## config.mk

```make
export PLATFORM = ihp-sg13g2
export DESIGN_NAME = coord_table_ctrl
export DESIGN_NICKNAME = d
export VERILOG_FILES = /design/src/rtl/params_pkg.sv /design/src/rtl/coord_bounds_check.sv /design/src/rtl/coord_table_ctrl.sv
export SDC_FILE = /design/constraint.sdc
export NUM_CORES = 1
export LEC_CHECK = 0
export BUFFER_PORTS_ARGS = -buffer_cell sg13g2_buf_2
export CAP_MARGIN = 25
export CORE_MARGIN = 20
export CORE_UTILIZATION = 45
export DETAILED_ROUTE_END_ITERATION = 16
export PLACE_DENSITY = 0.66
export SYNTH_ARGS = -nofsm -noshare
export SYNTH_HDL_FRONTEND = slang
export SYNTH_SLANG_ARGS = --single-unit
```

## constraint.sdc

```tcl
create_clock -name i_clk -period 2.7 [get_ports i_clk]
set_input_delay 0 -clock i_clk [delete_from_list [all_inputs] [get_ports i_clk]]
set_output_delay 0 -clock i_clk [all_outputs]
set_load 0.05 [all_outputs]
```

## src/rtl/params_pkg.sv

```systemverilog
// -----------------------------------------------------------------------------
// params_pkg
// Shared constants for the qubit coordinate path: table size, coordinate
// widths, image geometry, the power-up coordinate table and the state
// encoding of the table-commit controller.
// -----------------------------------------------------------------------------
package params_pkg;

    localparam int NUM_QUBITS     = 16;
    localparam int COORD_WIDTH    = 8;
    localparam int QUBIT_ID_WIDTH = 4;
    localparam int IMG_WIDTH      = 256;
    localparam int IMG_HEIGHT     = 256;

    // Power-up coordinates. Every entry sits inside the legal window range
    // (1..IMG_WIDTH-2, 2..IMG_HEIGHT-1) so the matcher is usable out of reset.
    localparam logic [COORD_WIDTH-1:0] DEFAULT_QX [NUM_QUBITS] = '{
        8'd8,   8'd23,  8'd38,  8'd53,  8'd68,  8'd83,  8'd98,  8'd113,
        8'd128, 8'd143, 8'd158, 8'd173, 8'd188, 8'd203, 8'd218, 8'd233
    };
    localparam logic [COORD_WIDTH-1:0] DEFAULT_QY [NUM_QUBITS] = '{
        8'd12,  8'd27,  8'd42,  8'd57,  8'd72,  8'd87,  8'd102, 8'd117,
        8'd132, 8'd147, 8'd162, 8'd177, 8'd192, 8'd207, 8'd222, 8'd237
    };

    typedef enum logic [1:0] {
        IDLE     = 2'd0,
        SCAN     = 2'd1,
        WAIT_GAP = 2'd2,
        SWAP     = 2'd3
    } ctrl_state_t;

    // Default lookups that stay defined when a design instance is built with
    // more entries than the default table provides (extra entries reset to 0).
    function automatic int default_qx(input int idx);
        if (idx >= 0 && idx < NUM_QUBITS)
            return int'(DEFAULT_QX[idx[QUBIT_ID_WIDTH-1:0]]);
        return 0;
    endfunction

    function automatic int default_qy(input int idx);
        if (idx >= 0 && idx < NUM_QUBITS)
            return int'(DEFAULT_QY[idx[QUBIT_ID_WIDTH-1:0]]);
        return 0;
    endfunction

endpackage

```

## src/rtl/coord_bounds_check.sv

```systemverilog
// -----------------------------------------------------------------------------
// coord_bounds_check
// Combinational legality test of one qubit centre coordinate. A centre is
// legal when its 3x3 window [x-1..x+1] x [y-2..y] lies fully inside the
// image, i.e. 1 <= x <= IMG_WIDTH-2 and 2 <= y <= IMG_HEIGHT-1.
//
// Ports:
//   i_x, i_y  in   COORD_WIDTH  candidate centre coordinate
//   o_ok      out  1            1 when the window fits inside the image
// -----------------------------------------------------------------------------
module coord_bounds_check #(
    parameter int COORD_WIDTH = 8,
    parameter int IMG_WIDTH   = 256,
    parameter int IMG_HEIGHT  = 256
) (
    input  logic [COORD_WIDTH-1:0] i_x,
    input  logic [COORD_WIDTH-1:0] i_y,
    output logic                   o_ok
);

    localparam logic [31:0] X_MIN = 32'd1;
    localparam logic [31:0] X_MAX = 32'(IMG_WIDTH - 2);
    localparam logic [31:0] Y_MIN = 32'd2;
    localparam logic [31:0] Y_MAX = 32'(IMG_HEIGHT - 1);

    // Compare in 32 bits so the limits never wrap for narrow coordinates.
    logic [31:0] w_x;
    logic [31:0] w_y;

    assign w_x  = 32'(i_x);
    assign w_y  = 32'(i_y);
    assign o_ok = (w_x >= X_MIN) && (w_x <= X_MAX) &&
                  (w_y >= Y_MIN) && (w_y <= Y_MAX);

endmodule

```

## src/rtl/coord_table_ctrl.sv

```systemverilog
// -----------------------------------------------------------------------------
// coord_table_ctrl
// Double-buffered qubit coordinate table. Host writes go to a shadow table.
// A commit scans every shadow entry for window legality, waits for the
// inter-frame gap (i_sync_fval low) and then copies the whole shadow table
// into the active table in a single cycle, so the matcher never sees a
// partial or mid-frame update.
//
// Ports:
//   i_clk, i_rst              clock, synchronous active-high reset
//   i_wr_en/addr/x/y          shadow write (accepted only while idle)
//   o_wr_err                  pulse, cycle after a rejected write
//   i_rd_addr, o_rd_x/y       shadow readback, one cycle latency
//   i_commit                  commit request (ignored while busy)
//   i_sync_fval               frame valid; swap waits for it to be low
//   o_q_x, o_q_y              active table to the matcher
//   o_busy                    controller not idle
//   o_commit_done             pulse when the new active table is visible
//   o_commit_err              pulse when the scan finds an illegal entry
//   o_err_index               first failing entry of the last failed scan
//   o_table_gen               count of completed swaps (mod 256)
// -----------------------------------------------------------------------------
module coord_table_ctrl #(
    parameter int NUM_QUBITS     = params_pkg::NUM_QUBITS,
    parameter int COORD_WIDTH    = params_pkg::COORD_WIDTH,
    parameter int QUBIT_ID_WIDTH = params_pkg::QUBIT_ID_WIDTH,
    parameter int IMG_WIDTH      = 256,
    parameter int IMG_HEIGHT     = 256
) (
    input  logic                      i_clk,
    input  logic                      i_rst,
    input  logic                      i_wr_en,
    input  logic [QUBIT_ID_WIDTH-1:0] i_wr_addr,
    input  logic [COORD_WIDTH-1:0]    i_wr_x,
    input  logic [COORD_WIDTH-1:0]    i_wr_y,
    output logic                      o_wr_err,
    input  logic [QUBIT_ID_WIDTH-1:0] i_rd_addr,
    output logic [COORD_WIDTH-1:0]    o_rd_x,
    output logic [COORD_WIDTH-1:0]    o_rd_y,
    input  logic                      i_commit,
    input  logic                      i_sync_fval,
    output logic [COORD_WIDTH-1:0]    o_q_x [NUM_QUBITS],
    output logic [COORD_WIDTH-1:0]    o_q_y [NUM_QUBITS],
    output logic                      o_busy,
    output logic                      o_commit_done,
    output logic                      o_commit_err,
    output logic [QUBIT_ID_WIDTH-1:0] o_err_index,
    output logic [7:0]                o_table_gen
);

    localparam logic [31:0]               NQ_U   = 32'(NUM_QUBITS);
    localparam logic [QUBIT_ID_WIDTH-1:0] LAST_K = QUBIT_ID_WIDTH'(NUM_QUBITS - 1);

    // ---------------------------------------------------------------------
    // Storage
    // ---------------------------------------------------------------------
    logic [COORD_WIDTH-1:0] r_shadow_x [NUM_QUBITS];
    logic [COORD_WIDTH-1:0] r_shadow_y [NUM_QUBITS];
    logic [COORD_WIDTH-1:0] r_active_x [NUM_QUBITS];
    logic [COORD_WIDTH-1:0] r_active_y [NUM_QUBITS];
    logic [COORD_WIDTH-1:0] w_rst_x    [NUM_QUBITS];
    logic [COORD_WIDTH-1:0] w_rst_y    [NUM_QUBITS];
    logic [NUM_QUBITS-1:0]  w_wr_hit;

    // ---------------------------------------------------------------------
    // Control state
    // ---------------------------------------------------------------------
    params_pkg::ctrl_state_t   r_state;
    logic [QUBIT_ID_WIDTH-1:0] r_k;
    logic                      r_busy;
    logic                      r_wr_err;
    logic                      r_commit_done;
    logic                      r_commit_err;
    logic [QUBIT_ID_WIDTH-1:0] r_err_index;
    logic [7:0]                r_table_gen;
    logic [COORD_WIDTH-1:0]    r_rd_x;
    logic [COORD_WIDTH-1:0]    r_rd_y;

    logic                      w_idle;
    logic                      w_wr_addr_ok;
    logic                      w_rd_addr_ok;
    logic                      w_wr_accept;
    logic                      w_swap;
    logic                      w_scan_ok;
    logic [COORD_WIDTH-1:0]    w_scan_x;
    logic [COORD_WIDTH-1:0]    w_scan_y;

    assign w_idle       = (r_state == params_pkg::IDLE);
    assign w_swap       = (r_state == params_pkg::SWAP);
    assign w_wr_addr_ok = (32'(i_wr_addr) < NQ_U);
    assign w_rd_addr_ok = (32'(i_rd_addr) < NQ_U);
    // Writes are frozen for the whole commit so the scanned contents are
    // exactly the contents that get swapped.
    assign w_wr_accept  = i_wr_en && w_idle && w_wr_addr_ok;

    // ---------------------------------------------------------------------
    // Per-entry reset values, write decode and active-table outputs
    // ---------------------------------------------------------------------
    genvar gi;
    generate
        for (gi = 0; gi < NUM_QUBITS; gi++) begin : g_entry
            assign w_rst_x[gi]  = COORD_WIDTH'(params_pkg::default_qx(gi));
            assign w_rst_y[gi]  = COORD_WIDTH'(params_pkg::default_qy(gi));
            assign w_wr_hit[gi] = w_wr_accept && (32'(i_wr_addr) == 32'(gi));
            assign o_q_x[gi]    = r_active_x[gi];
            assign o_q_y[gi]    = r_active_y[gi];
        end
    endgenerate

    // Shadow and active tables. The active copy happens for all entries on
    // the single SWAP edge, so it is a register bank rather than a RAM.
    always_ff @(posedge i_clk) begin
        for (int i = 0; i < NUM_QUBITS; i++) begin
            if (i_rst) begin
                r_shadow_x[i] <= w_rst_x[i];
                r_shadow_y[i] <= w_rst_y[i];
                r_active_x[i] <= w_rst_x[i];
                r_active_y[i] <= w_rst_y[i];
            end else begin
                if (w_wr_hit[i]) begin
                    r_shadow_x[i] <= i_wr_x;
                    r_shadow_y[i] <= i_wr_y;
                end
                if (w_swap) begin
                    r_active_x[i] <= r_shadow_x[i];
                    r_active_y[i] <= r_shadow_y[i];
                end
            end
        end
    end

    // Registered shadow readback; out-of-range addresses read as zero.
    always_ff @(posedge i_clk) begin
        if (i_rst) begin
            r_rd_x <= '0;
            r_rd_y <= '0;
        end else if (w_rd_addr_ok) begin
            r_rd_x <= r_shadow_x[i_rd_addr];
            r_rd_y <= r_shadow_y[i_rd_addr];
        end else begin
            r_rd_x <= '0;
            r_rd_y <= '0;
        end
    end

    // ---------------------------------------------------------------------
    // Scan: one shared bounds checker, walked across the table by r_k
    // ---------------------------------------------------------------------
    assign w_scan_x = r_shadow_x[r_k];
    assign w_scan_y = r_shadow_y[r_k];

    coord_bounds_check #(
        .COORD_WIDTH (COORD_WIDTH),
        .IMG_WIDTH   (IMG_WIDTH),
        .IMG_HEIGHT  (IMG_HEIGHT)
    ) u_bounds (
        .i_x  (w_scan_x),
        .i_y  (w_scan_y),
        .o_ok (w_scan_ok)
    );

    // ---------------------------------------------------------------------
    // Commit FSM with registered status outputs
    // ---------------------------------------------------------------------
    always_ff @(posedge i_clk) begin
        if (i_rst) begin
            r_state       <= params_pkg::IDLE;
            r_k           <= '0;
            r_busy        <= 1'b0;
            r_wr_err      <= 1'b0;
            r_commit_done <= 1'b0;
            r_commit_err  <= 1'b0;
            r_err_index   <= '0;
            r_table_gen   <= '0;
        end else begin
            r_commit_done <= 1'b0;
            r_commit_err  <= 1'b0;
            r_wr_err      <= i_wr_en && !w_wr_accept;

            case (r_state)
                params_pkg::IDLE: begin
                    if (i_commit) begin
                        r_state <= params_pkg::SCAN;
                        r_k     <= '0;
                        r_busy  <= 1'b1;
                    end
                end

                params_pkg::SCAN: begin
                    if (!w_scan_ok) begin
                        // Abort without touching the active table.
                        r_state      <= params_pkg::IDLE;
                        r_busy       <= 1'b0;
                        r_commit_err <= 1'b1;
                        r_err_index  <= r_k;
                    end else if (r_k == LAST_K) begin
                        r_state <= params_pkg::WAIT_GAP;
                    end else begin
                        r_k <= r_k + 1'b1;
                    end
                end

                params_pkg::WAIT_GAP: begin
                    if (!i_sync_fval) begin
                        r_state <= params_pkg::SWAP;
                    end
                end

                params_pkg::SWAP: begin
                    r_state       <= params_pkg::IDLE;
                    r_busy        <= 1'b0;
                    r_commit_done <= 1'b1;
                    r_table_gen   <= r_table_gen + 8'd1;
                end

                default: begin
                    r_state <= params_pkg::IDLE;
                    r_busy  <= 1'b0;
                end
            endcase
        end
    end

    assign o_busy        = r_busy;
    assign o_wr_err      = r_wr_err;
    assign o_commit_done = r_commit_done;
    assign o_commit_err  = r_commit_err;
    assign o_err_index   = r_err_index;
    assign o_table_gen   = r_table_gen;
    assign o_rd_x        = r_rd_x;
    assign o_rd_y        = r_rd_y;

endmodule
```

## ihp-sg13g2_excerpts/config.mk

```make
# From ihp-sg13g2/config.mk (excerpt)
# The design's config.mk overrides what is set with ?=.
export DONT_USE_CELLS += \
sg13g2_lgcp_1 \
sg13g2_sighold \
sg13g2_slgcp_1 \
sg13g2_dfrbp_2
export IO_PLACER_V ?= Metal2
export IO_PLACER_H ?= Metal3
export CORE_MARGIN ?= 17.5
export PLACE_DENSITY ?= 0.65
export MIN_ROUTING_LAYER    ?= Metal2
export MAX_ROUTING_LAYER    ?= Metal5
```

## ihp-sg13g2_excerpts/tech.lef

```lef
# From ihp-sg13g2/lef/sg13g2_tech.lef (excerpt)
LAYER Metal1
  TYPE ROUTING ;
  DIRECTION HORIZONTAL ;
  PITCH 0.42 ;
  WIDTH 0.16 ;
END Metal1
LAYER Metal2
  TYPE ROUTING ;
  DIRECTION VERTICAL ;
  PITCH 0.48 ;
  WIDTH 0.20 ;
END Metal2
LAYER Metal3
  TYPE ROUTING ;
  DIRECTION HORIZONTAL ;
  PITCH 0.42 ;
  WIDTH 0.20 ;
END Metal3
LAYER Metal4
  TYPE ROUTING ;
  DIRECTION VERTICAL ;
  PITCH 0.48 ;
  WIDTH 0.20 ;
END Metal4
LAYER Metal5
  TYPE ROUTING ;
  DIRECTION HORIZONTAL ;
  PITCH 0.42 ;
  WIDTH 0.20 ;
END Metal5
# From ihp-sg13g2/lef/sg13g2_stdcell.lef (excerpt)
SITE CoreSite
  CLASS CORE ;
  SIZE 0.48 BY 3.78 ;
END CoreSite
```

## ihp-sg13g2_excerpts/setRC.tcl

```tcl
# From ihp-sg13g2/setRC.tcl (excerpt)
# Resistance in kohm and capacitance in pF, per um of wire. Final timing uses extracted values instead.
set_layer_rc -layer Metal2 -resistance 2.53519E-03 -capacitance 1.69121E-04
set_layer_rc -layer Metal3 -resistance 1.54329E-03 -capacitance 1.82832E-04
set_layer_rc -layer Metal4 -resistance 6.31424E-04 -capacitance 1.66454E-04
set_layer_rc -layer Metal5 -resistance 6.84051E-04 -capacitance 8.57431E-05
set_wire_rc -signal -resistance 2.07259E-03 -capacitance 1.73072E-04
set_wire_rc -clock -resistance 2.48603E-03 -capacitance 1.44812E-04
```

## ihp-sg13g2_excerpts/cells.lib

```liberty
/* Parts of the Liberty data used for synthesis and timing (excerpt, values as in the source).
   Cells: for some kinds of gate, the type with the most total area after synthesis of the first
   run. Some cells of the worst setup path after synthesis of the first run are included. Some of
   that path's arcs have their delay table, with only the index points near the path's slews and
   loads. Of an arc's conditions, only those that set its delay on the path are kept. Everything
   else is left out. */
/* ihp-sg13g2/lib/sg13g2_stdcell_typ_1p20V_25C.lib */
library (sg13g2_stdcell_typ_1p20V_25C) {
  delay_model : table_lookup;
  capacitive_load_unit (1,pf);
  leakage_power_unit : "1pW";
  time_unit : "1ns";
  voltage_unit : "1V";
  input_threshold_pct_fall : 50;
  input_threshold_pct_rise : 50;
  nom_temperature : 25;
  nom_voltage : 1.2;
  output_threshold_pct_fall : 50;
  output_threshold_pct_rise : 50;
  slew_lower_threshold_pct_fall : 20;
  slew_lower_threshold_pct_rise : 20;
  slew_upper_threshold_pct_fall : 80;
  slew_upper_threshold_pct_rise : 80;
  operating_conditions (sg13g2_stdcell_typ_1p20V_25C) {
    process : 1;
    temperature : 25;
    voltage : 1.2;
  }
  lu_table_template (TIMING_DELAY_7x7ds1) {
    variable_1 : input_net_transition;
    variable_2 : total_output_net_capacitance;
  }
  cell (sg13g2_a21oi_1) {
    area : 9.072;
    cell_leakage_power : 114.477;
    pin (Y) {
      direction : "output";
      function : "!((A1*A2)+B1)";
    }
    pin (A1) {
      direction : "input";
      capacitance : 0.00301392;
    }
    pin (A2) {
      direction : "input";
      capacitance : 0.00304949;
    }
    pin (B1) {
      direction : "input";
      capacitance : 0.00287829;
    }
  }
  cell (sg13g2_and2_2) {
    area : 10.8864;
    pin (X) {
      direction : "output";
      function : "(A*B)";
      timing () {
        related_pin : "A";
        timing_sense : positive_unate;
        timing_type : combinational;
        cell_rise (TIMING_DELAY_7x7ds1) {
          index_1 ("0.0186, 0.0966");
          index_2 ("0.001, 0.0468");
          values ( \
            "0.0820807, 0.159907", \
            "0.118442, 0.19711" \
          );
        }
      }
    }
    pin (A) {
      direction : "input";
      capacitance : 0.00253864;
    }
    pin (B) {
      direction : "input";
      capacitance : 0.00255322;
    }
  }
  cell (sg13g2_buf_8) {
    area : 23.5872;
    pin (X) {
      direction : "output";
      function : "A";
      timing () {
        related_pin : "A";
        timing_sense : positive_unate;
        timing_type : combinational;
        cell_rise (TIMING_DELAY_7x7ds1) {
          index_1 ("0.0186, 0.0966");
          index_2 ("0.001, 0.1872, 0.312");
          values ( \
            "0.0558704, 0.128711, 0.172578", \
            "0.0936785, 0.167695, 0.211413" \
          );
        }
      }
    }
    pin (A) {
      direction : "input";
      capacitance : 0.00856578;
    }
  }
  cell (sg13g2_dfrbpq_1) {
    area : 48.9888;
    cell_leakage_power : 510.516;
    pin (Q) {
      direction : "output";
      function : "IQ";
      timing () {
        related_pin : "CLK";
        timing_sense : non_unate;
        timing_type : rising_edge;
        cell_rise (TIMING_DELAY_7x7ds1) {
          index_1 ("0.0186, 0.0966");
          index_2 ("0.001, 0.0234");
          values ( \
            "0.156312, 0.221556", \
            "0.193883, 0.259702" \
          );
        }
      }
    }
    pin (CLK) {
      direction : "input";
      capacitance : 0.00276968;
    }
    pin (D) {
      direction : "input";
      capacitance : 0.00141962;
    }
    pin (RESET_B) {
      direction : "input";
      capacitance : 0.00508666;
    }
    ff (IQ,IQN) {
      clear : "RESET_B'";
      clocked_on : "CLK";
      next_state : "D";
    }
  }
  cell (sg13g2_mux2_1) {
    area : 18.144;
    pin (X) {
      direction : "output";
      function : "(!S*A0)+(S*A1)";
      timing () {
        related_pin : "S";
        timing_sense : negative_unate;
        timing_type : combinational;
        when : "(A0 * !A1)";
        cell_fall (TIMING_DELAY_7x7ds1) {
          index_1 ("0.0186, 0.0966");
          index_2 ("0.001, 0.0234");
          values ( \
            "0.138607, 0.204684", \
            "0.171992, 0.237997" \
          );
        }
      }
    }
    pin (A0) {
      direction : "input";
      capacitance : 0.00278055;
    }
    pin (A1) {
      direction : "input";
      capacitance : 0.00288461;
    }
    pin (S) {
      direction : "input";
      capacitance : 0.00505031;
    }
  }
  cell (sg13g2_mux4_1) {
    area : 38.1024;
    cell_leakage_power : 464.975;
    pin (X) {
      direction : "output";
      function : "(A0*(!S0*!S1))+(A1*(S0*!S1))+(A2*(!S0*S1))+(A3*(S0*S1))";
    }
    pin (A0) {
      direction : "input";
      capacitance : 0.0027824;
    }
    pin (A1) {
      direction : "input";
      capacitance : 0.00275974;
    }
    pin (A2) {
      direction : "input";
      capacitance : 0.00278105;
    }
    pin (A3) {
      direction : "input";
      capacitance : 0.00284281;
    }
    pin (S0) {
      direction : "input";
      capacitance : 0.00824878;
    }
    pin (S1) {
      direction : "input";
      capacitance : 0.00501805;
    }
  }
  cell (sg13g2_nand2_1) {
    area : 7.2576;
    cell_leakage_power : 81.2456;
    pin (Y) {
      direction : "output";
      function : "!(A*B)";
    }
    pin (A) {
      direction : "input";
      capacitance : 0.00288593;
    }
    pin (B) {
      direction : "input";
      capacitance : 0.00297812;
    }
  }
  cell (sg13g2_nand4_1) {
    area : 10.8864;
    pin (Y) {
      direction : "output";
      function : "!(A*B*C*D)";
      timing () {
        related_pin : "D";
        timing_sense : negative_unate;
        timing_type : combinational;
        cell_fall (TIMING_DELAY_7x7ds1) {
          index_1 ("0.0186, 0.0966");
          index_2 ("0.001, 0.0234");
          values ( \
            "0.0829563, 0.26089", \
            "0.108794, 0.289985" \
          );
        }
      }
    }
    pin (A) {
      direction : "input";
      capacitance : 0.00287103;
    }
    pin (B) {
      direction : "input";
      capacitance : 0.00301034;
    }
    pin (C) {
      direction : "input";
      capacitance : 0.00302907;
    }
    pin (D) {
      direction : "input";
      capacitance : 0.00299934;
    }
  }
  cell (sg13g2_nor2_1) {
    area : 7.2576;
    pin (Y) {
      direction : "output";
      function : "!(A+B)";
      timing () {
        related_pin : "A";
        timing_sense : negative_unate;
        timing_type : combinational;
        cell_rise (TIMING_DELAY_7x7ds1) {
          index_1 ("0.0186, 0.0966");
          index_2 ("0.001, 0.0234");
          values ( \
            "0.0419479, 0.172917", \
            "0.0656106, 0.20404" \
          );
        }
      }
    }
    pin (A) {
      direction : "input";
      capacitance : 0.00304068;
    }
    pin (B) {
      direction : "input";
      capacitance : 0.00291906;
    }
  }
  cell (sg13g2_o21ai_1) {
    area : 9.072;
    cell_leakage_power : 126.64;
    pin (Y) {
      direction : "output";
      function : "!((A1+A2)*B1)";
    }
    pin (A1) {
      direction : "input";
      capacitance : 0.00337155;
    }
    pin (A2) {
      direction : "input";
      capacitance : 0.0033406;
    }
    pin (B1) {
      direction : "input";
      capacitance : 0.00320963;
    }
  }
}
```

-- Use of the excerpt's cells after synthesis of the first run
- cells by type (cell type ; count ; area (um^2)):
    dfrbpq_1 ; 554 ; 27139.8
    nand2_1 ; 692 ; 5022.3
    mux4_1 ; 108 ; 4115.1
    a21oi_1 ; 250 ; 2268.0
    o21ai_1 ; 173 ; 1569.5
    mux2_1 ; 28 ; 508.0
    nor2_1 ; 38 ; 275.8
    buf_8 ; 7 ; 165.1
    nand4_1 ; 5 ; 54.4
    and2_2 ; 1 ; 10.9
    other types (30) ; 693 ; 6274.0
    total ; 2549 ; 47402.8

-- Cell delays on the worst setup path before layout of the first run
Ideal clock, no wire load.
- path type: register -> register
- launch clock arrival: 0.0000 ns
- arc by arc (cell type ; pins ; edges ; input transition (ns) ; fanout ; load capacitance (pF) ; cell delay (ns)):
    dfrbpq_1 ; CLK to Q ; rise to rise ; 0.0000 ; 1 ; 0.0173 ; 0.1948
    buf_16 ; A to X ; rise to rise ; 0.0798 ; 10 ; 0.0816 ; 0.1017
    buf_16 ; A to X ; rise to rise ; 0.0365 ; 10 ; 0.0901 ; 0.0823
    mux4_1 ; S0 to X ; rise to fall ; 0.0368 ; 1 ; 0.0028 ; 0.2106
    mux4_1 ; A3 to X ; fall to fall ; 0.0379 ; 2 ; 0.0054 ; 0.1953
    nor2_1 ; A to Y ; fall to rise ; 0.0462 ; 1 ; 0.0031 ; 0.0630
    nand4_1 ; D to Y ; rise to fall ; 0.0497 ; 1 ; 0.0022 ; 0.1030
    nand2b_1 ; A_N to Y ; fall to fall ; 0.0744 ; 3 ; 0.0087 ; 0.1190
    nand3_1 ; B to Y ; fall to rise ; 0.0733 ; 1 ; 0.0039 ; 0.0583
    buf_4 ; A to X ; rise to rise ; 0.0523 ; 6 ; 0.0168 ; 0.1018
    and2_2 ; A to X ; rise to rise ; 0.0354 ; 1 ; 0.0087 ; 0.1030
    buf_8 ; A to X ; rise to rise ; 0.0372 ; 5 ; 0.0230 ; 0.0735
    mux2_1 ; S to X ; rise to fall ; 0.0258 ; 1 ; 0.0014 ; 0.1430
- arrival time: 1.5494 ns
- required time: 2.5782 ns
- path slack: 1.0288 ns

==> results of run 1 <==
cell usage in the layout, fill, tap and decap left out, types with 4 or more instances in the layout:
| master | synthesis | routed |
|---|---|---|
| buf_1 | 198 | 304 |
| a21o_1 | 6 | 6 |
| buf_16 | 5 | 98 |
| mux4_1 | 108 | 108 |
| nor3_1 | 126 | 126 |
| inv_1 | 27 | 27 |
| a21oi_1 | 250 | 250 |
| dfrbpq_1 | 554 | 554 |
| nor2b_1 | 21 | 21 |
| dlygate4sd3_1 | 0 | 27 |
| a221oi_1 | 5 | 5 |
| nor2_1 | 38 | 38 |
| nand3b_1 | 4 | 4 |
| nand3_1 | 169 | 169 |
| xnor2_1 | 7 | 7 |
| nor4_1 | 24 | 24 |
| nand2_1 | 692 | 692 |
| tiehi | 1 | 554 |
| mux2_1 | 28 | 28 |
| and2_1 | 22 | 22 |
| o21ai_1 | 173 | 173 |
| nand2b_1 | 13 | 13 |
| nand4_1 | 5 | 5 |
| a22oi_1 | 5 | 5 |
| buf_2 | 29 | 336 |
kinds of logic after synthesis:
family	after synthesis	synth area share, %
compound gates	440	8.55
flops	554	57.3
buf+inv	279	5.07
simple gates	1130	19.1
other cells	1	0.0153
mux	136	9.75
xor+xnor	9	0.276
metal layers:
metal | vias up | track usage, % | share of wire [%]
Metal5 | - | 0 | 0.073
Metal4 | 18 | 0.411 | 4.0
Metal3 | 627 | 19.7 | 46
Metal2 | 10000 | 27.7 | 50
Metal1 | 10900 | - | -
worst reg2reg max path, stage by stage, from the launching register on:
cell      delay, ps
dfrbpq_1        310
buf_1           210
buf_1           220
inv_2           140
nor4_1          150
a21oi_1         130
or4_1           210
o21ai_1          60
o21ai_1         160
nand3_1         190
and2_2          190
mux2_1          170
path summary, 6_finish.rpt:
path	startpoint	endpoint	slack [ps]	cells after the start
worst max register to register	flip-flop	o_err_index[2]	460	11
worst min register to register	r_active_x[1][22]	r_active_x[1][22]	300	2
worst min-delay path	i_rd_addr[1]	o_rd_y[7]	60	3
worst max-delay path	flip-flop	o_err_index[2]	460	11
state kept, by name, indices dropped and copies added, names as in the netlist, named ones only:
register and flops:
o_wr_err 1, o_err_index 4, o_rd_y 8, r_shadow_y 128, o_commit_done 1, o_commit_err 1, r_active_y 128, o_rd_x 8
o_busy 1, r_k 4, r_state 2, r_active_x 128, r_shadow_x 128, o_table_gen 8
repair_timing:
action                                  CTS  global route
endpoints found under the hold margin   130             0
hold buffers                             27             0
setup buffers                             0             0
endpoints found under the setup margin    0             0
area by class of cell:
| cell class | count | area share (%) |
|---|---|---|
| Tie cell | 554 | 6.78 |
| Clock buffer | 98 | 7.49 |
| Sequential cell | 554 | 45.7 |
| Timing Repair Buffer | 667 | 9.60 |
| Inverter | 31 | 0.303 |
| Multi-Input combinational cell | 1715 | 30.1 |
synthesized netlist by cell type, types with 4 or more instances:
library cell  number
a21o_1             6
a21oi_1          250
a221oi_1           5
a22oi_1            5
and2_1            22
buf_1            198
buf_16             5
buf_2             29
buf_4              9
buf_8              7
dfrbpq_1         554
inv_1             27
mux2_1            28
mux4_1           108
nand2_1          692
nand2b_1          13
nand3_1          169
nand3b_1           4
nand4_1            5
nor2_1            38
nor2b_1           21
nor3_1           126
nor4_1            24
o21ai_1          173
xnor2_1            7
through the flow:
stage / power [mW] / cells / area (sq um) / setup slack (ps)
final: 19.9 / 3619 / 59300 / 461
after global placement: 12.0 / 3494 / 54400 / 551
after global routing: 20.3 / 3619 / 59300 / 292
after CTS: 19.9 / 3619 / 59300 / 473
after floorplan: 11.8 / 3102 / 51400 / 1030
after detailed placement: 12.1 / 3494 / 54400 / 460
power groups by stage:
stage,clock network [mW],logic [mW],registers [mW]
5_1_grt,8.17,1.23,10.9
4_1_cts,7.87,1.13,10.9
2_1_floorplan,0,0.703,11.1
6_report,7.85,1.15,10.9
3_3_place_gp,0,1.08,11.0
3_5_place_dp,0,1.09,11.0
==> flow_summary.toml, run 1 <==
[status]
outcome = "complete, but fails checks"
violations = "fanout limit"

[floorplanning]
fp.coreArea_sq_mm = 0.104
dieArea_sq_mm = 0.133
io_pins = 317
start_util_pct = 45.5
chipWidth_um = 365
die_y_um = 365
taps = 0
rows = 85

[critical_path]
start_kind = "flip-flop"
required_ps = 2920
critPathKind = "flip-flop to flip-flop"
path_max_fanout = 8
crit_path_cell_trace = "buf_1, buf_1, inv_2, nor4_1, a21oi_1, or4_1, o21ai_1, o21ai_1, nand3_1, and2_2, mux2_1"
crit_buf_inv = 3
worstPathArrival_ps = 2460
cp_top_family = "simple AND/OR/NAND/NOR gates"
crit_path_max_incr_delay_ps = 310
endpoint_kind = "flip-flop"
cp_slowest_cell = "dfrbpq_1"

[logic_synthesis]
avgSynthCellArea_sq_um = 18.6
ys_seq_area_share_pct = 57.3
synth_top_area_share_pct = 57.3
synth.largest_area_cell = "dfrbpq_1"
syn-instance-count = 2549
synth_area_leaders = "dfrbpq_1 (57%), nand2_1 (11%), mux4_1 (8.7%)"
syn_area_sq_mm = 0.0474
netlist-cell-type-count = 40
ys_warn_count = 1
ys_ff_latch = 554
synth_ff_type = "dfrbpq_1"

[power]
power.density_mw_per_mm2 = 335
p_comb_share_pct = 5.8
p_sw_share_pct = 17.1
ir_drop_mv = 9.33
power_leakage_nw = 3150
seqPwrFrac_pct = 54.7
power_switching_mw = 3.39
clock_power_share_pct = 39.5
internal-power_mw = 16.5

[timing]
tightest_slew_ps = 565
fin_skew_ps = 8.84
drv_fanout = 1
holdWs_ps = 55.1
fmax_ghz = 0.447
rsz0062_at_grt = "no"
final_period_minus_worst_setup_slack_ps = 2240
slew_violations = 0
hold_viol = 0
fin_crit_sh_pct = 82.9
setup_violations = 0
relSlewSlack_pct = 77.4
timing.setup.tns_ps = 0

[job]
max-cap-violations = 0

[placement]
place.gp.congestion = 0.540
io_buffer_count = 316
hpwl_um = 98500

[drt]
routed-wl-metal3_um = 56600
drc = 0
vias_per_cell = 5.96
drt_wl_total_um = 122000
drt_first_pass_iters = 5
vias = 21600
first_iter_violations = 1368
wl_metal4_um = 4830
wire_per_inst_um = 33.7
ant_nets = 0
metal2Wirelength_um = 60400

[cells_and_area]
fillers = 5494
drive_above_1_share_pct = 12.3
area_growth_pct = 25.2
multiInputGateArea_sq_mm = 0.0179
fin_nets = 3639
regArea_sq_mm = 0.0271
utilization_pct = 57.0
antenna_cells = 0

[clock_network]
tritoncts = "built"
cts_buffer_depth = 3
h-tree-depth = 4
ctsResizeCount = 0
cts-root-buf = "buf_16"
clk_pin_slew_ps = 20
cts_buffers = 87
clk_latency_ps = 340
clock_sinks = 554

[global_routing]
grt_pass1_vias = 21700
grt_start_max_net_pins = 17
overflow = 0
grt_first_pass_wirelength_um = 176000
gr-usage-all-layers_pct = 11.8
antenna_found_initial = 0

[worst_hold_path]
hp-class = "input port to flip-flop"
Power figures use the tool's default switching activity.
==> run 2: changes to the inputs <==
Clock period 2.7 ns to 2.1 ns, I/O delays scaled along.
==> run 2 against run 1 <==
The flow still finishes with violations (fanout limit); first-iteration DRC count increased by 1.8%; design area is 0.50% higher; worst setup slack worse by 330 ps; flip-flop and latch count is the same; critical path type unchanged; critical endpoint is now o_busy.
==> flow_summary.toml, run 2 (synthesis gave the netlist of run 1 again) <==
[status]
outcome = "complete, but fails checks"
violations = "fanout limit"

[floorplanning]
rows = 85
start_util_pct = 45.5
chipWidth_um = 365
taps = 0
fp.coreArea_sq_mm = 0.104
dieArea_sq_mm = 0.133
die_y_um = 365
io_pins = 317

[power]
power.density_mw_per_mm2 = 429
power_leakage_nw = 3130
ir_drop_mv = 13.8

[timing]
setup_violations = 0
fin_skew_ps = 10.2
fin_crit_sh_pct = 93.9
final_period_minus_worst_setup_slack_ps = 1970
hold_viol = 0
timing.setup.tns_ps = 0
slew_violations = 0
relSlewSlack_pct = 82.2
tightest_slew_ps = 447
drv_fanout = 1
fmax_ghz = 0.507
holdWs_ps = 70.7
rsz0062_at_grt = "no"

[global_routing]
grt_start_max_net_pins = 17
antenna_found_initial = 0
metal4_usage_pct = 0.593
metal3_usage_pct = 19.9
grt_pass1_vias = 22300
overflow = 0
gr-usage-all-layers_pct = 11.7
metal2_usage_pct = 27.2
busiest_layer = "Metal2"
grt_first_pass_wirelength_um = 176000

[clock_network]
cts_buffers = 87
clock_sinks = 554
ctsResizeCount = 0
clk_pin_slew_ps = 30
post-cts-setup-buffers = 0
cts_buffer_depth = 3
cts-root-buf = "buf_16"
h-tree-depth = 4
clk_latency_ps = 340
tritoncts = "built"

[drt]
vias_per_cell = 5.98
wl_metal4_um = 5230
drt_wl_total_um = 121000
wire_per_inst_um = 33.3
drt_first_pass_iters = 5
ant_nets = 0
metal2Wirelength_um = 59500
vias = 21800
routed-wl-metal3_um = 56600
first_iter_violations = 1393
drc = 0

[worst_hold_path]
min_delay_path_depth = 4
hp-class = "input port to flip-flop"
hp-start = "i_wr_addr[2]"

[critical_path]
rr_worst_depth = 11
required_ps = 2290
path_max_fanout = 8
r2r_slack_ps = 130
start_kind = "flip-flop"
worstPathArrival_ps = 2170
endpoint_kind = "flip-flop"
critPathKind = "flip-flop to flip-flop"

[placement]
place.gp.congestion = 0.536
io_buffer_count = 316
hpwl_um = 98600

[cells_and_area]
area_growth_pct = 25.8
fin_nets = 3667
antenna_cells = 0
drive_above_1_share_pct = 12.4
layout_commonest_cell = "nand2_1"
mostFrequentLayoutCells = "nand2_1 (692), dfrbpq_1 (554), tiehi (554)"

[job]
max-cap-violations = 0
[run 2: cell count changes in the layout (fill, tap and decap cells not counted)]
cell,delta
buf_1,+22
buf_4,+5
buf_8,+5
buf_2,-2
dlygate4sd3_1,-2
[run 2: routing by layer]
| layer | vias to the layer above | part of all wire, % |
|---|---|---|
| Metal4 | 9 | 4.3 |
| Metal3 | 664 | 47 |
| Metal5 | - | 0.064 |
| Metal1 | 11000 | - |
| Metal2 | 10200 | 49 |
[run 2: final timing paths]
| path | end |
|---|---|
| hold / removal | r_shadow_y[4][6] |
| hold reg to reg | r_active_x[0][57] |
| setup reg to reg | o_busy |
| setup / recovery | o_busy |
[run 2: timing repair]
item,CTS,global route
hold buffers,24,1
endpoints found under the setup margin,0,0
hold endpoints to repair,145,1
[run 2: power by group]
group	internal, mW	switching [mW]	total [mW]
Sequential	13.9	0.106	14.0
Clock	6.77	3.32	10.1
Combinational	0.561	0.933	1.49
[run 2: layout make-up]
type,count,area (sq um)
Sequential cell,554,27100
Clock buffer,98,4450
Tie cell,554,4020
Fill cell,5508,44500
Multi-Input combinational cell,1715,17900
Inverter,31,180
Timing Repair Buffer,695,5990
[run 2: metrics by stage]
step,worst slack (ps),instance area [sq um],util [%],std cells,power [mW]
global route,25.0,59600,57.3,3647,26.1
finish,128,59600,57.3,3647,25.6
global placement,232,54800,52.6,3524,15.5
detailed placement,167,54800,52.6,3524,15.5
floorplan,429,51400,-,3102,15.1
CTS,133,59600,57.3,3646,25.6
[run 2: worst max-delay path: stages, from the launching register on]
cell and delay, ps:
dfrbpq_1 180, buf_2 150, buf_1 210, nand2b_1 90
a21oi_1 90, or4_1 100, o21ai_1 50, o21ai_1 270
nand3_1 240, buf_1 170, or2_1 140, a221oi_1 130
==> run 3: changes to the inputs <==
Settings changed: CELL_PAD_IN_SITES_DETAIL_PLACEMENT from default to 1, CELL_PAD_IN_SITES_GLOBAL_PLACEMENT from default to 2, CORE_UTILIZATION 45 to 40, MAX_ROUTING_LAYER from default to Metal4, PLACE_DENSITY 0.66 to default, PLACE_DENSITY_LB_ADDON from default to 0.1.
==> run 3 against run 2 <==
The flow still finishes with violations (fanout limit); non-clock buffer count shrank 2; power grew 0.25%; count of clock-buffer cells in the layout is the same; sequential power is essentially flat; global-route usage grew 4.1 points; clock power is essentially flat; design area is essentially flat; sequential share of layout area is essentially flat; cell count is essentially flat; combinational power is essentially flat; worst setup slack lost 48 ps; critical path type unchanged; critical endpoint is now o_err_index[3]; largest cell class unchanged; highest routed layer is now Metal4.
==> flow_summary.toml, run 3 (synthesis gave the netlist of run 1 again) <==
[status]
outcome = "complete, but fails checks"
violations = "fanout limit"

[timing]
setup_violations = 0
fmax_ghz = 0.495
drv_fanout = 1
final_period_minus_worst_setup_slack_ps = 2020
slew_violations = 0
fin_crit_sh_pct = 96.2
hold_viol = 0
fin_skew_ps = 8.18
relSlewSlack_pct = 80.6
tightest_slew_ps = 486
holdWs_ps = 74.9

[placement]
hpwl_um = 108000
place.gp.congestion = 0.665
io_buffer_count = 316
dp.cells = 3524

[floorplanning]
start_util_pct = 40.5
fp.coreArea_sq_mm = 0.117
die_y_um = 384
taps = 0
io_pins = 317
rows = 90
chipWidth_um = 384
dieArea_sq_mm = 0.148

[clock_network]
cts-root-buf = "buf_16"
clk_latency_ps = 340
h-tree-depth = 4
tritoncts = "built"
cts_buffer_depth = 3
clock_sinks = 554
clk_pin_slew_ps = 30
cts_buffers = 87

[critical_path]
cp-endpoint = "o_err_index[3]"
endpoint_kind = "flip-flop"
rr_worst_depth = 12
path_max_fanout = 8
critPathKind = "flip-flop to flip-flop"
worstPathArrival_ps = 2240
rr_endpoint = "o_err_index[3]"
r2r_slack_ps = 80
start_kind = "flip-flop"
required_ps = 2320

[cells_and_area]
layout_commonest_cell = "nand2_1"
area_growth_pct = 25.8
mostFrequentLayoutCells = "nand2_1 (692), dfrbpq_1 (554), tiehi (554)"
drive_above_1_share_pct = 12.8
fin_nets = 3665
fillers = 7667
regArea_sq_mm = 0.0271
multiInputGateArea_sq_mm = 0.0179
finalNonFillerCells = 3645
antenna_cells = 0

[power]
p_total_mw = 25.6
ir_drop_mv = 9.35
power.density_mw_per_mm2 = 430
power_leakage_nw = 3600

[global_routing]
overflow = 0
gr-usage-all-layers_pct = 15.8
grt_start_max_net_pins = 17
grt_pass1_vias = 23100
antenna_found_initial = 0
grt_first_pass_wirelength_um = 191000

[job]
max-cap-violations = 0

[drt]
vias = 21200
drc = 0
drt_first_pass_iters = 4
first_iter_violations = 1035
wire_per_inst_um = 36.3
vias_per_cell = 5.81
drt_wl_total_um = 132000
ant_nets = 0

[worst_hold_path]
hp-class = "input port to flip-flop"
## run 3: worst max-delay path, stage by stage (launching register included)
cell and delay, ps:
dfrbpq_1 260, buf_8 150, buf_4 140, or2_2 140, nor2_2 50, or4_1 180, a22oi_1 110, and4_1 170
nand4_1 160, nand3_1 100, buf_4 130, and2_2 140, mux2_1 170
## run 3: worst min-delay path by stage
| stage | from | depth (start not counted) | end |
|---|---|---|---|
| 4_1_cts | i_wr_addr[2] | 4 | r_shadow_x[4][7] |
| 5_1_grt | i_wr_addr[2] | 4 | r_shadow_x[4][7] |
| 6_report | i_wr_addr[2] | 4 | r_shadow_x[4][7] |
| 3_3_place_gp | i_rst | 2 | r_state[1] |
| 2_1_floorplan | i_wr_en | 2 | o_wr_err |
| 3_5_place_dp | i_wr_en | 3 | o_wr_err |
## run 3: area by class of cell
cell class              instances  area share (%)
flip-flops and latches        554            45.5
multi-input cells            1715            29.9
repair buffers                693            10.0
clock buffers                  98            7.45
tie cells                     554            6.74
inverters                      31           0.301
## run 3: what timing repair did
item,CTS,global route
hold buffers,21,0
setup buffers,0,2
endpoints found under the hold margin,126,0
resized for setup,0,1
endpoints found under the setup margin,0,23
## run 3: power by group
part	total [mW]	switching, mW	internal (mW)
registers	14.0	0.106	13.9
clock network	10.1	3.36	6.77
logic	1.52	0.957	0.559
## run 3: layer usage
metal,vias to the layer above,track usage [%],wire length (um)
Metal2,9895,25.8,65100
Metal1,11000,-,-
Metal4,0,0.181,2300
Metal3,306,20.3,64700
Metal5,-,-,0
## run 3: stage by stage
stage          utilization, %  cell area, sq um  TNS, ps  worst slack [ps]
2_1_floorplan               -             51400        0               429
6_report                 51.0             59600        0              80.3
3_3_place_gp             46.9             54800        0              98.0
4_1_cts                  51.0             59600        0              2.63
5_1_grt                  51.0             59600    -1.57             -1.57
3_5_place_dp             46.9             54800        0              9.53
